File: src/rtl/sevseg_pkg.sv
// sevseg_pkg: slot states, segment patterns and word-level helpers for the 7-segment scanner.
package sevseg_pkg;
  localparam int NUM_DIGITS = 4;
  typedef enum logic {S_BLANK, S_DRIVE} slot_state_t;
  localparam logic [6:0] SEG_0    = 7'b1000000;
  localparam logic [6:0] SEG_1    = 7'b1111001;
  localparam logic [6:0] SEG_2    = 7'b0100100;
  localparam logic [6:0] SEG_3    = 7'b0110000;
  localparam logic [6:0] SEG_4    = 7'b0011001;
  localparam logic [6:0] SEG_5    = 7'b0010010;
  localparam logic [6:0] SEG_6    = 7'b0000010;
  localparam logic [6:0] SEG_7    = 7'b1111000;
  localparam logic [6:0] SEG_8    = 7'b0000000;
  localparam logic [6:0] SEG_9    = 7'b0010000;
  localparam logic [6:0] SEG_DASH = 7'b0111111;
  localparam logic [6:0] SEG_OFF  = 7'b1111111;
  function automatic logic has_invalid(input logic [15:0] w);
    has_invalid = 1'b0;
    for (int k = 0; k < NUM_DIGITS; k++)
      if (w[4*k +: 4] > 4'd9) has_invalid = 1'b1;
  endfunction
endpackage

File: src/rtl/bcd_digit_to_seg.sv
// bcd_digit_to_seg: combinational BCD nibble to active-low {g..a} decoder; non-BCD shows a dash.
module bcd_digit_to_seg
  import sevseg_pkg::*;
(
  input  logic [3:0] bcd,
  output logic [6:0] seg,
  output logic       invalid
);
  always_comb begin
    seg = SEG_DASH;
    case (bcd)
      4'd0: seg = SEG_0;
      4'd1: seg = SEG_1;
      4'd2: seg = SEG_2;
      4'd3: seg = SEG_3;
      4'd4: seg = SEG_4;
      4'd5: seg = SEG_5;
      4'd6: seg = SEG_6;
      4'd7: seg = SEG_7;
      4'd8: seg = SEG_8;
      4'd9: seg = SEG_9;
      default: seg = SEG_DASH;
    endcase
  end
  assign invalid = bcd > 4'd9;
endmodule

File: src/rtl/bcd_display_scanner.sv
// bcd_display_scanner: double-buffered 4-digit common-anode scanner with per-slot blanking.
// Define SEVSEG_LZ_BLANK_EN to keep leading-zero digits dark.
module bcd_display_scanner
  import sevseg_pkg::*;
#(
  parameter int SCAN_DIV     = 50000,
  parameter int BLANK_CYCLES = 500
) (
  input  logic        i_Clock,
  input  logic        i_Reset_n,
  input  logic [15:0] i_BCD,
  input  logic        i_DV,
  output logic [6:0]  o_Segments,
  output logic [3:0]  o_Anodes,
  output logic        o_Error
);
  localparam int TW = $clog2(SCAN_DIV);
  logic [TW-1:0] tick, tick_next;
  logic [1:0] idx, idx_next;
  logic [15:0] shadow, active;
  slot_state_t state, state_next;
  logic wrap, frame, dark, drive, bad;
  logic [3:0] nib;
  logic [6:0] seg;
  assign wrap = tick == TW'(SCAN_DIV - 1);
  assign tick_next = wrap ? '0 : tick + 1'b1;
  assign idx_next = wrap ? idx + 2'd1 : idx;
  assign frame = tick == '0 && idx == 2'd0;
  assign nib = active[{idx, 2'b00} +: 4];
`ifdef SEVSEG_LZ_BLANK_EN
  // a digit is a leading zero when it and everything above it is zero
  assign dark = idx != 2'd0 && (active >> {idx, 2'b00}) == 16'd0;
`else
  assign dark = 1'b0;
`endif
  bcd_digit_to_seg u_dec (.bcd(nib), .seg(seg), .invalid(bad));
  always_comb begin
    state_next = tick_next < TW'(BLANK_CYCLES) ? S_BLANK : S_DRIVE;
    drive = state == S_DRIVE && !dark;
  end
  always_ff @(posedge i_Clock or negedge i_Reset_n)
    if (!i_Reset_n) state <= S_BLANK;
    else state <= state_next;
  always_ff @(posedge i_Clock or negedge i_Reset_n)
    if (!i_Reset_n) begin
      tick <= '0;
      idx <= 2'd0;
      shadow <= 16'd0;
      active <= 16'd0;
      o_Segments <= SEG_OFF;
      o_Anodes <= 4'b1111;
      o_Error <= 1'b0;
    end else begin
      tick <= tick_next;
      idx <= idx_next;
      if (i_DV) shadow <= i_BCD;
      // at the boundary the active word takes the shadow as it was before this edge
      if (frame) begin
        active <= shadow;
        o_Error <= has_invalid(shadow);
      end
      o_Anodes <= drive ? ~(4'b0001 << idx) : 4'b1111;
      o_Segments <= drive ? (bad ? SEG_DASH : seg) : SEG_OFF;
    end
endmodule

File: config.mk
export PLATFORM = asap7
export DESIGN_NAME = bcd_display_scanner
export DESIGN_NICKNAME = d
export VERILOG_FILES = /design/src/rtl/sevseg_pkg.sv /design/src/rtl/bcd_digit_to_seg.sv /design/src/rtl/bcd_display_scanner.sv
export SDC_FILE = /design/constraint.sdc
export NUM_CORES = 1
export LEC_CHECK = 0
export ABC_AREA = 1
export BUFFER_PORTS_ARGS = -buffer_cell BUFx2_ASAP7_75t_R
export CAP_MARGIN = 15
export CORE_MARGIN = 1
export CORE_UTILIZATION = 54
export CORNER = BC
export DETAILED_ROUTE_END_ITERATION = 7
export PLACE_DENSITY = 0.78
export SETUP_SLACK_MARGIN = 20.0
export SYNTH_ARGS = -nofsm -noshare
export SYNTH_HDL_FRONTEND = slang
export SYNTH_SLANG_ARGS = --single-unit
File: constraint.sdc
# times in ps, capacitances in fF
create_clock -name i_Clock -period 190 [get_ports i_Clock]
set_clock_uncertainty 5 [all_clocks]
set_input_delay 19 -clock i_Clock [delete_from_list [all_inputs] [get_ports i_Clock]]
set_output_delay 19 -clock i_Clock [all_outputs]
set_load 2 [all_outputs]
==> summary.txt, run 1 <==
element type at the critical path start = flop
Total Routing Usage GR = 0.0892
most frequent cells in the layout = 86 x BUFx2, 63 x DFFASRHQNx1, 63 x TIEHIx1, 63 x BUFx3, 59 x INVx1
Die Y = 11.6 µm
Final Hold Viols = 0
CTS tree = built
remaining antenna violation count after routing = 0
unrepaired setup endpoints after global routing = yes
gr busiest metal = M3
WL final = 894 µm
Routed WL per cell = 1.41 µm
DP Wirelength = 640 µm
die width = 11.6 µm
adder-cell area share of the yosys netlist = 0
RD Place Congestion = 0.547
initial DRC count = 71
Syn Inst Count = 342
Compound-Gate Fraction of Synth Area = 0.146
initial core utilization = 0.549
Layout area overhead = 40.7%
pins over their slew limit = 0
CP arrival = 236 ps
violated checks = negative setup slack
# setup viols final = 29
Pwr Total = 0.882 mW
critical path required time = 217 ps
maximum vdd ir drop = 4.33 mV
Slowest-stage cell, CP = DFFASRHQNx1
CTS sink count = 63
CORE AREA = 89.8 µm²
DRC violations left = 0
Tmin final = 209 ps
worst skew pair latency = 46 ps
Num CTS Buffers = 9
Setup CP Type = flop to flop
GRT M3 Usage = 0.194
clock buffer depth = 2
Rel. slew slack = 0.662
Final Cycle Share = 1.10
min-delay worst type = input pin to flop
Via-to-Cell Ratio = 5.60
vias = 3550
I/O Pins = 31
layout cell share with drive strength beyond 1 = 0.415
Fmax = 4.80 GHz
ant diodes = 0
vias in the first global route = 3504
power per cell area = 12700 nW/µm²
Yosys reg bits = 63
sequence of cells on the critical path = NAND2x1, NOR2x1, INVx1, OR5x1, NOR2x2, BUFx4f, NOR2x1, AOI21x1
Clock transition at path regs = 26 ps
Simple-Gate Fraction of Synth Area = 0.265
Post-Route Setup TNS = -305 ps
status = complete, but fails checks
first-pass GRT wire length = 1550 µm
buffers added on ports = 30
Avg Inst Size Synth = 0.144 µm²
Overflow after GRT = 0
main flop type after synthesis = DFFASRHQNx1
final setup margin = -18.6 ps
num rows = 35
clk root buf = BUFx2
crit-path most repeated cell = NOR2x1
Leakage = 41.3 nW
Placement Setup Slack = -15.7 ps
Post-Syn Area = 49.3 µm²
xor-xnor portion of the synthesized cell area = 0.0293
main combinational cell family by area after synthesis = simple AND/OR/NAND/NOR gates
Max stage delay on crit path = 56 ps
die area = 133 µm²
warning count from the yosys run = 1
post-synthesis sequential area ratio = 0.485
Yosys cell types = 31
CP Max Fanout = 8
M2 GRT Util = 0.192
most common cell after layout, fill and taps aside = BUFx2
grt M4 use = 0.0247
nets = 578
share of async-settable or async-resettable flops after synthesis = 1.00
largest net degree at the start of global routing = 33
Final Cell Area = 69.3 µm²
CP endpoint kind = flop
CTS HTree Levels = 3
Slew @ Worst Pin = 108 ps
max-capacitance violation count = 0
placed instance area = 62.6 µm²
Initial DRT Pass Iterations = 4
## per-stage QoR
step	std cells	hold slack [ps]	utilization
floorplan	404	-11.8	-
global placement	561	27.8	0.697
detailed placement	561	28.0	0.697
CTS	628	0.132	0.763
global route	634	-0.0338	0.772
finish	634	1.99	0.772
## per-layer routing
metal  vias to the layer above  routed length (µm)
M1                        1419                   -
M6                           0                   0
M2                        1942                 316
M3                         163                 486
M7                           -                   0
M5                           0                  18
M4                          26                  72
## registers in the layout, indices dropped and copies added (netlist names)
signal and count:
active 16, idx 2, o_Anodes 4, o_Error 1, o_Segments 7, shadow 16, state 1, tick 16
## path summary, 6_finish.rpt
path / from / end / slack (ps) / depth (start not counted)
worst max-delay path: tick[4] / active[1] / -19 / 8
worst min-delay path: i_BCD[13] / shadow[13] / 2 / 4
worst max register to register: tick[4] / active[1] / -19 / 8
worst min register to register: shadow[0] / active[0] / 34 / 1
max in group asynchronous: i_Reset_n / active[8] / 124 / 4
min in group asynchronous: i_Reset_n / o_Segments[0] / 3 / 3
## timing repair
action,4_1_cts,5_1_grt
cloned,0,0
endpoints found under the hold margin,33,4
hold buffers,42,4
setup buffers,9,2
pin swaps,21,8
endpoints found under the setup margin,36,36
gates resized for setup,12,3
## where the power goes
part	internal [mW]	switching (mW)	leakage, nW	total, mW
Sequential	0.396	0.0193	7.38	0.415
Combinational	0.0604	0.0728	32.8	0.133
Clock	0.141	0.193	1.06	0.334
## critical path: cells and delay by family, from the launching register on
| kind | cells | cell delay (ps) |
|---|---|---|
| simple gates | 5 | 88 |
| flops | 1 | 56 |
| buf+inv | 2 | 34 |
| compound gates | 1 | 11 |
## area by class of cell
type,instances,area [µm²]
clock buffer,12,1.14
multi-input combinational,203,23.2
fill,435,20.5
timing repair buffer,150,12.7
clock inverter,4,0.335
inverter,69,3.21
tap,70,2.04
sequential,63,23.9
tie,63,2.76
## logic make-up (layout without fill, tap and decap cells)
kind of cell,Yosys count,count (layout)
simple gates,128,128
flops,63,63
xor+xnor,9,9
compound gates,66,66
other cells,1,63
buf+inv,75,235
## cell usage after synthesis (all sizes together) (3+ instances only)
library cell / n / area, µm²
DFFASRHQN: 63 / 23.9
AND2: 4 / 0.408
NAND3: 7 / 1.25
AOI21: 24 / 2.80
OAI21: 15 / 1.75
AO21: 19 / 1.66
INV: 69 / 3.08
AOI22: 3 / 0.437
AND4: 3 / 0.306
NOR2: 67 / 6.33
OR3: 3 / 0.262
BUF: 6 / 0.598
OA21: 4 / 0.408
AND3: 3 / 0.262
NOR3: 3 / 0.481
XOR2: 8 / 1.28
NAND2: 33 / 3.24
Power figures use the tool's default switching activity.
==> run 2: changes to the inputs <==
--- a/config.mk
+++ b/config.mk
@@ -8,11 +8,11 @@
 export ABC_AREA = 1
 export BUFFER_PORTS_ARGS = -buffer_cell BUFx2_ASAP7_75t_R
 export CAP_MARGIN = 15
-export CORE_MARGIN = 1
-export CORE_UTILIZATION = 54
+export CORE_UTILIZATION = 55
 export CORNER = BC
 export DETAILED_ROUTE_END_ITERATION = 7
-export PLACE_DENSITY = 0.78
+export HOLD_SLACK_MARGIN = 2.0
+export PLACE_DENSITY = 0.76
 export SETUP_SLACK_MARGIN = 20.0
 export SYNTH_ARGS = -nofsm -noshare
 export SYNTH_HDL_FRONTEND = slang
==> constraint.sdc (replaced) <==
# times in ps, capacitances in fF
create_clock -name i_Clock -period 260 [get_ports i_Clock]
set_clock_uncertainty 5 [all_clocks]
set_input_delay 26 -clock i_Clock [delete_from_list [all_inputs] [get_ports i_Clock]]
set_output_delay 26 -clock i_Clock [all_outputs]
set_load 2 [all_outputs]
==> run 2 against run 1 <==
Compared with the run above:
- the run now ends clean
- first-iteration DRC count down 23%
- utilization is 7.3 points lower
- register-to-register slack better by 45 ps
- flip-flop and latch count is the same
- die area fell by 1.5%
- cell count down 13%
- sequential share of layout area is 5.2 points higher
- combinational power down 38%
- global-route usage down 1.4 points
- via count fell by 10%
- non-clock buffer count decreased by 81
- largest cell class unchanged
==> summary.txt, run 2 (synthesis results as in run 1) <==
status = finished, final reports clean
first-pass GRT wire length = 1320 µm (-15%)
most common cell after layout, fill and taps aside = BUFx2
CTS HTree Levels = 3 (unchanged)
Num CTS Buffers = 9 (unchanged)
Worst setup startpoint = tick[0]
final core occ = 0.698 (-0.0735)
Via-to-Cell Ratio = 5.81 (+3.7%)
worst reg2reg setup slack = 27 ps (+45 ps)
Die Y = 11.5 µm (-0.76%)
dpl cells = 498 (-11%)
buffers added on ports = 30 (unchanged)
vias = 3195 (-10%)
min-delay worst type = input pin to async pin
cts repair resizes = 0 (-12)
maximum vdd ir drop = 3.19 mV (-26%)
most frequent cells in the layout = 73 x BUFx2, 65 x INVx1, 63 x DFFASRHQNx1, 63 x TIEHIx1, 59 x NOR2x1
ant diodes = 0 (unchanged)
Reg area = 23.9 µm² (unchanged)
CTS tree = built
initial DRC count = 55 (-23%)
routed wl M4 = 60 µm (-17%)
Initial DRT Pass Iterations = 4 (unchanged)
DRC violations left = 0 (unchanged)
# fillers = 474 (+9.0%)
remaining antenna violation count after routing = 0 (unchanged)
clock buffer depth = 2 (unchanged)
Final Hold Viols = 0 (unchanged)
Final Cycle Share = 0.897 (-0.200)
Routed WL per cell = 1.42 µm (+0.70%)
Post-Route Setup TNS = 0 ps (+305 ps)
area of the multi-input gates = 21.7 µm² (-6.7%)
M3 WL = 392 µm (-19%)
RR Endpoint = state
power per cell area = 11000 nW/µm² (-14%)
Layout area overhead = 22.2%
nets = 497 (-14%)
Rel. slew slack = 0.635 (-0.0277)
Fmax = 4.29 GHz (-11%)
worst r2r src = tick[0]
Slew @ Worst Pin = 117 ps (+8.87 ps)
layout cell share with drive strength beyond 1 = 0.255 (-0.160)
Leakage = 29.7 nW (-28%)
WL final = 781 µm (-13%)
Total Routing Usage GR = 0.0756 (-0.0136)
Finished Layout Cells = 550 (-13%)
max-capacitance violation count = 0 (unchanged)
critical path required time = 286 ps (+69 ps)
largest net degree at the start of global routing = 34 (+3.0%)
CP endpoint kind = flop
Tmin final = 233 ps (+24.7 ps)
unrepaired setup endpoints after global routing = no
Clock transition at path regs = 24 ps (-2 ps)
CP endpoint = state
initial core utilization = 0.571 (+0.0226)
element type at the critical path start = flop
clk root buf = BUFx2
worst skew pair latency = 45 ps (about the same)
CP arrival = 260 ps (+24 ps)
CTS sink count = 63 (unchanged)
DP Wirelength = 568 µm (-11%)
num rows = 34 (-2.9%)
die area = 131 µm² (-1.5%)
RD Place Congestion = 0.576 (+5.3%)
M2 wire length = 304 µm (-3.8%)
worst r2r path cells = 10 (+2)
Largest regs = active: 16 flops, shadow: 16 flops, tick: 16 flops
Setup CP Type = flop to flop
pins over their slew limit = 0 (unchanged)
# setup viols final = 0 (-100%)
CP Max Fanout = 7 (-1)
vias in the first global route = 2951 (-16%)
CORE AREA = 86.3 µm² (-4.0%)
I/O Pins = 31 (unchanged)
Overflow after GRT = 0 (unchanged)
die width = 11.5 µm (-0.76%)
run 2: cell type report:
cell class,instances,area share
Sequential cell,63,0.396
Multi-Input combinational cell,203,0.360
Timing Repair Buffer,69,0.0859
Inverter,69,0.0511
Tie cell,63,0.0457
Tap cell,68,0.0329
Clock buffer,14,0.0266
Clock inverter,1,0.00145
run 2: how the worst min path moves through the flow:
| stage | to | depth (start not counted) | slack [ps] |
|---|---|---|---|
| floorplan | o_Anodes[0] | 0 | -5 |
| global placement | shadow[7] | 2 | 35 |
| detailed placement | shadow[6] | 2 | 35 |
| CTS | active[6] | 2 | 6 |
| global route | shadow[9] | 4 | 6 |
| finish | active[8] | 2 | 7 |
run 2: worst max-delay path, stage by stage (launching register included):
cell and delay [ps]:
DFFASRHQNx1 61, NOR2x2 21, NAND2x2 13, NOR2x2 17
NAND2x2 24, NOR2x2 16, INVx2 10, NAND2x1 13
NAND3x2 17, NOR2x2 11, NAND2x2 7
run 2: through the flow:
step                      hold WS [ps]  power, mW  setup slack, ps  cell area [µm²]
after floorplan                  -4.79      0.364             44.6             52.0
after global placement            34.8      0.382             32.5             55.8
after detailed placement          35.0      0.383             29.3             55.8
after CTS                         6.42      0.664             24.8             59.9
after global routing              6.19      0.681             20.1             60.2
final                             7.42      0.662             26.7             60.2
run 2: what timing repair did:
item | 4_1_cts | 5_1_grt
hold buffers | 33 | 0
setup endpoints to repair | 0 | 1
hold endpoints to repair | 37 | 0
setup buffers | 0 | 4
run 2: report_power, final:
group	leakage [nW]	switching, mW	internal [mW]
combinational	20.9	0.0476	0.0347
sequential	7.38	0.0140	0.289
clock	1.34	0.128	0.148
total	29.7	0.190	0.472
run 2: layer usage:
metal / track usage / vias to the layer above / part of all wire
M7: 0 / - / 0
M2: 0.173 / 1761 / 0.39
M6: 0 / 0 / 0
M1: - / 1259 / -
M3: 0.149 / 152 / 0.50
M4: 0.0219 / 23 / 0.077
M5: 0.0280 / 0 / 0.029
==> run 3: changes to the inputs <==
==> constraint.sdc (replaced) <==
# times in ps, capacitances in fF
create_clock -name i_Clock -period 260 [get_ports i_Clock]
set_clock_uncertainty 5 [all_clocks]
set_input_delay 0 -clock i_Clock [delete_from_list [all_inputs] [get_ports i_Clock]]
set_output_delay 0 -clock i_Clock [all_outputs]
set_load 2 [all_outputs]
==> run 3 against run 2 <==
Compared with the run above:
- sequential share of layout area decreased by 1.6 points
- register-to-register slack improved by 2 ps
- final area increased by 4.3%
- global-route usage increased by 1.0 points
- sequential power about the same
- combinational power increased by 21%
- non-clock buffer count increased by 38
- largest cell class unchanged
==> summary.txt, run 3 (synthesis results as in run 1) <==
vias in the first global route = 3095 (+4.9%)
buffers added on ports = 30 (unchanged)
critical path required time = 286 ps (about the same)
first-pass GRT wire length = 1470 µm (+11%)
CP endpoint kind = flop
CTS HTree Levels = 3 (unchanged)
clock buffer depth = 2 (unchanged)
RD Place Congestion = 0.552 (-4.1%)
remaining antenna violation count after routing = 0 (unchanged)
initial core utilization = 0.571 (unchanged)
DRC violations left = 0 (unchanged)
Tmin final = 231 ps (-2.08 ps)
largest net degree at the start of global routing = 33 (-2.9%)
Clock transition at path regs = 25 ps (about the same)
most common cell after layout, fill and taps aside = BUFx2
final core occ = 0.729 (+0.0301)
power per cell area = 10200 nW/µm² (-7.6%)
initial DRC count = 89 (+62%)
# fillers = 417 (-12%)
worst skew pair latency = 45 ps (about the same)
Final Hold Viols = 0 (unchanged)
Final Cycle Share = 0.889 (-0.00799)
CP arrival = 257 ps (-2 ps)
Layout area overhead = 27.5%
Overflow after GRT = 0 (unchanged)
Rel. slew slack = 0.654 (+0.0194)
Largest regs = active: 16 flops, shadow: 16 flops, tick: 16 flops
die width = 11.5 µm (unchanged)
clk root buf = BUFx2
WL final = 882 µm (+13%)
Leakage = 31.3 nW (+5.5%)
pins over their slew limit = 0 (unchanged)
most frequent cells in the layout = 109 x BUFx2, 65 x INVx1, 63 x DFFASRHQNx1, 63 x TIEHIx1, 59 x NOR2x1
cts repair resizes = 0 (unchanged)
Placement Setup Slack = 30.4 ps (+1.04 ps)
maximum vdd ir drop = 4.09 mV (+28%)
unrepaired setup endpoints after global routing = no
Fmax = 4.32 GHz (+0.90%)
Post-Route Setup TNS = 0 ps (unchanged)
Slew @ Worst Pin = 111 ps (-6.22 ps)
DP Wirelength = 568 µm (about the same)
status = finished, final reports clean
Initial DRT Pass Iterations = 4 (unchanged)
Routed WL per cell = 1.50 µm (+5.5%)
Setup CP Type = flop to flop
vias = 3389 (+6.1%)
I/O Pins = 31 (unchanged)
element type at the critical path start = flop
Num CTS Buffers = 9 (unchanged)
num rows = 34 (unchanged)
Via-to-Cell Ratio = 5.75 (-0.95%)
nets = 535 (+7.6%)
# setup viols final = 0 (unchanged)
Total Routing Usage GR = 0.0858 (+0.0102)
CTS sink count = 63 (unchanged)
die area = 131 µm² (unchanged)
min-delay worst type = input pin to async pin
CTS tree = built
final setup margin = 28.8 ps (+2.08 ps)
CORE AREA = 86.3 µm² (unchanged)
layout cell share with drive strength beyond 1 = 0.311 (+0.0558)
max-capacitance violation count = 0 (unchanged)
ant diodes = 0 (unchanged)
CP Max Fanout = 16 (+9)
Die Y = 11.5 µm (unchanged)
-- run 3: final timing paths --
kind,from,end,slack [ps],cells past startpoint
worst max-delay path,tick[4],active[9],29,8
worst min-delay path,i_Reset_n,tick[5],2,5
worst max register to register,tick[4],active[9],29,8
worst min register to register,shadow[8],active[8],33,1
max in group asynchronous,i_Reset_n,tick[6],211,5
min in group i_Clock,i_BCD[12],shadow[12],7,6
-- run 3: layer usage --
layer,routed length [µm],up-vias,global-route usage
M1,-,1336,-
M2,332,1857,0.199
M3,456,170,0.172
M4,71,26,0.0274
M5,22,0,0.0224
M6,0,0,0
M7,0,-,0
-- run 3: metrics by stage --
stage                     area (µm²)  hold slack, ps  instances  power [mW]
after global routing            62.8            2.13        589       0.659
final                           62.8            2.27        589       0.638
after floorplan                 52.0           -30.8        404       0.364
after global placement          55.9            8.77        499       0.382
after CTS                       62.4            4.22        584       0.637
after detailed placement        55.9            9.01        499       0.383
-- run 3: layout make-up --
type	instances	area, µm²	area share
clock buffers	12	1.08	0.0172
clock inverters	4	0.350	0.00557
inverters	69	3.08	0.0490
multi-input cells	203	21.7	0.345
flip-flops and latches	63	23.9	0.380
well taps	68	1.98	0.0316
tie cells	63	2.76	0.0439
repair buffers	107	8.03	0.128
-- run 3: power breakdown --
| group | total (mW) | switching [mW] | internal [mW] |
|---|---|---|---|
| combinational | 0.0998 | 0.0531 | 0.0466 |
| sequential | 0.303 | 0.0140 | 0.289 |
| clock | 0.235 | 0.140 | 0.0953 |
-- run 3: what timing repair did --
action,in CTS,in global routing
endpoints found under the hold margin,56,0
hold buffers,69,0
setup buffers,0,5
endpoints found under the setup margin,0,1
-- run 3: critical path: stages, from the launching register on --
cell and delay [ps]:
DFFASRHQNx1 61, NAND2x1 11, NOR2x1 15, INVx1 12, OR5x1 40, NOR2x2 22
BUFx6f 25, NOR2x1 12, AOI21x1 10
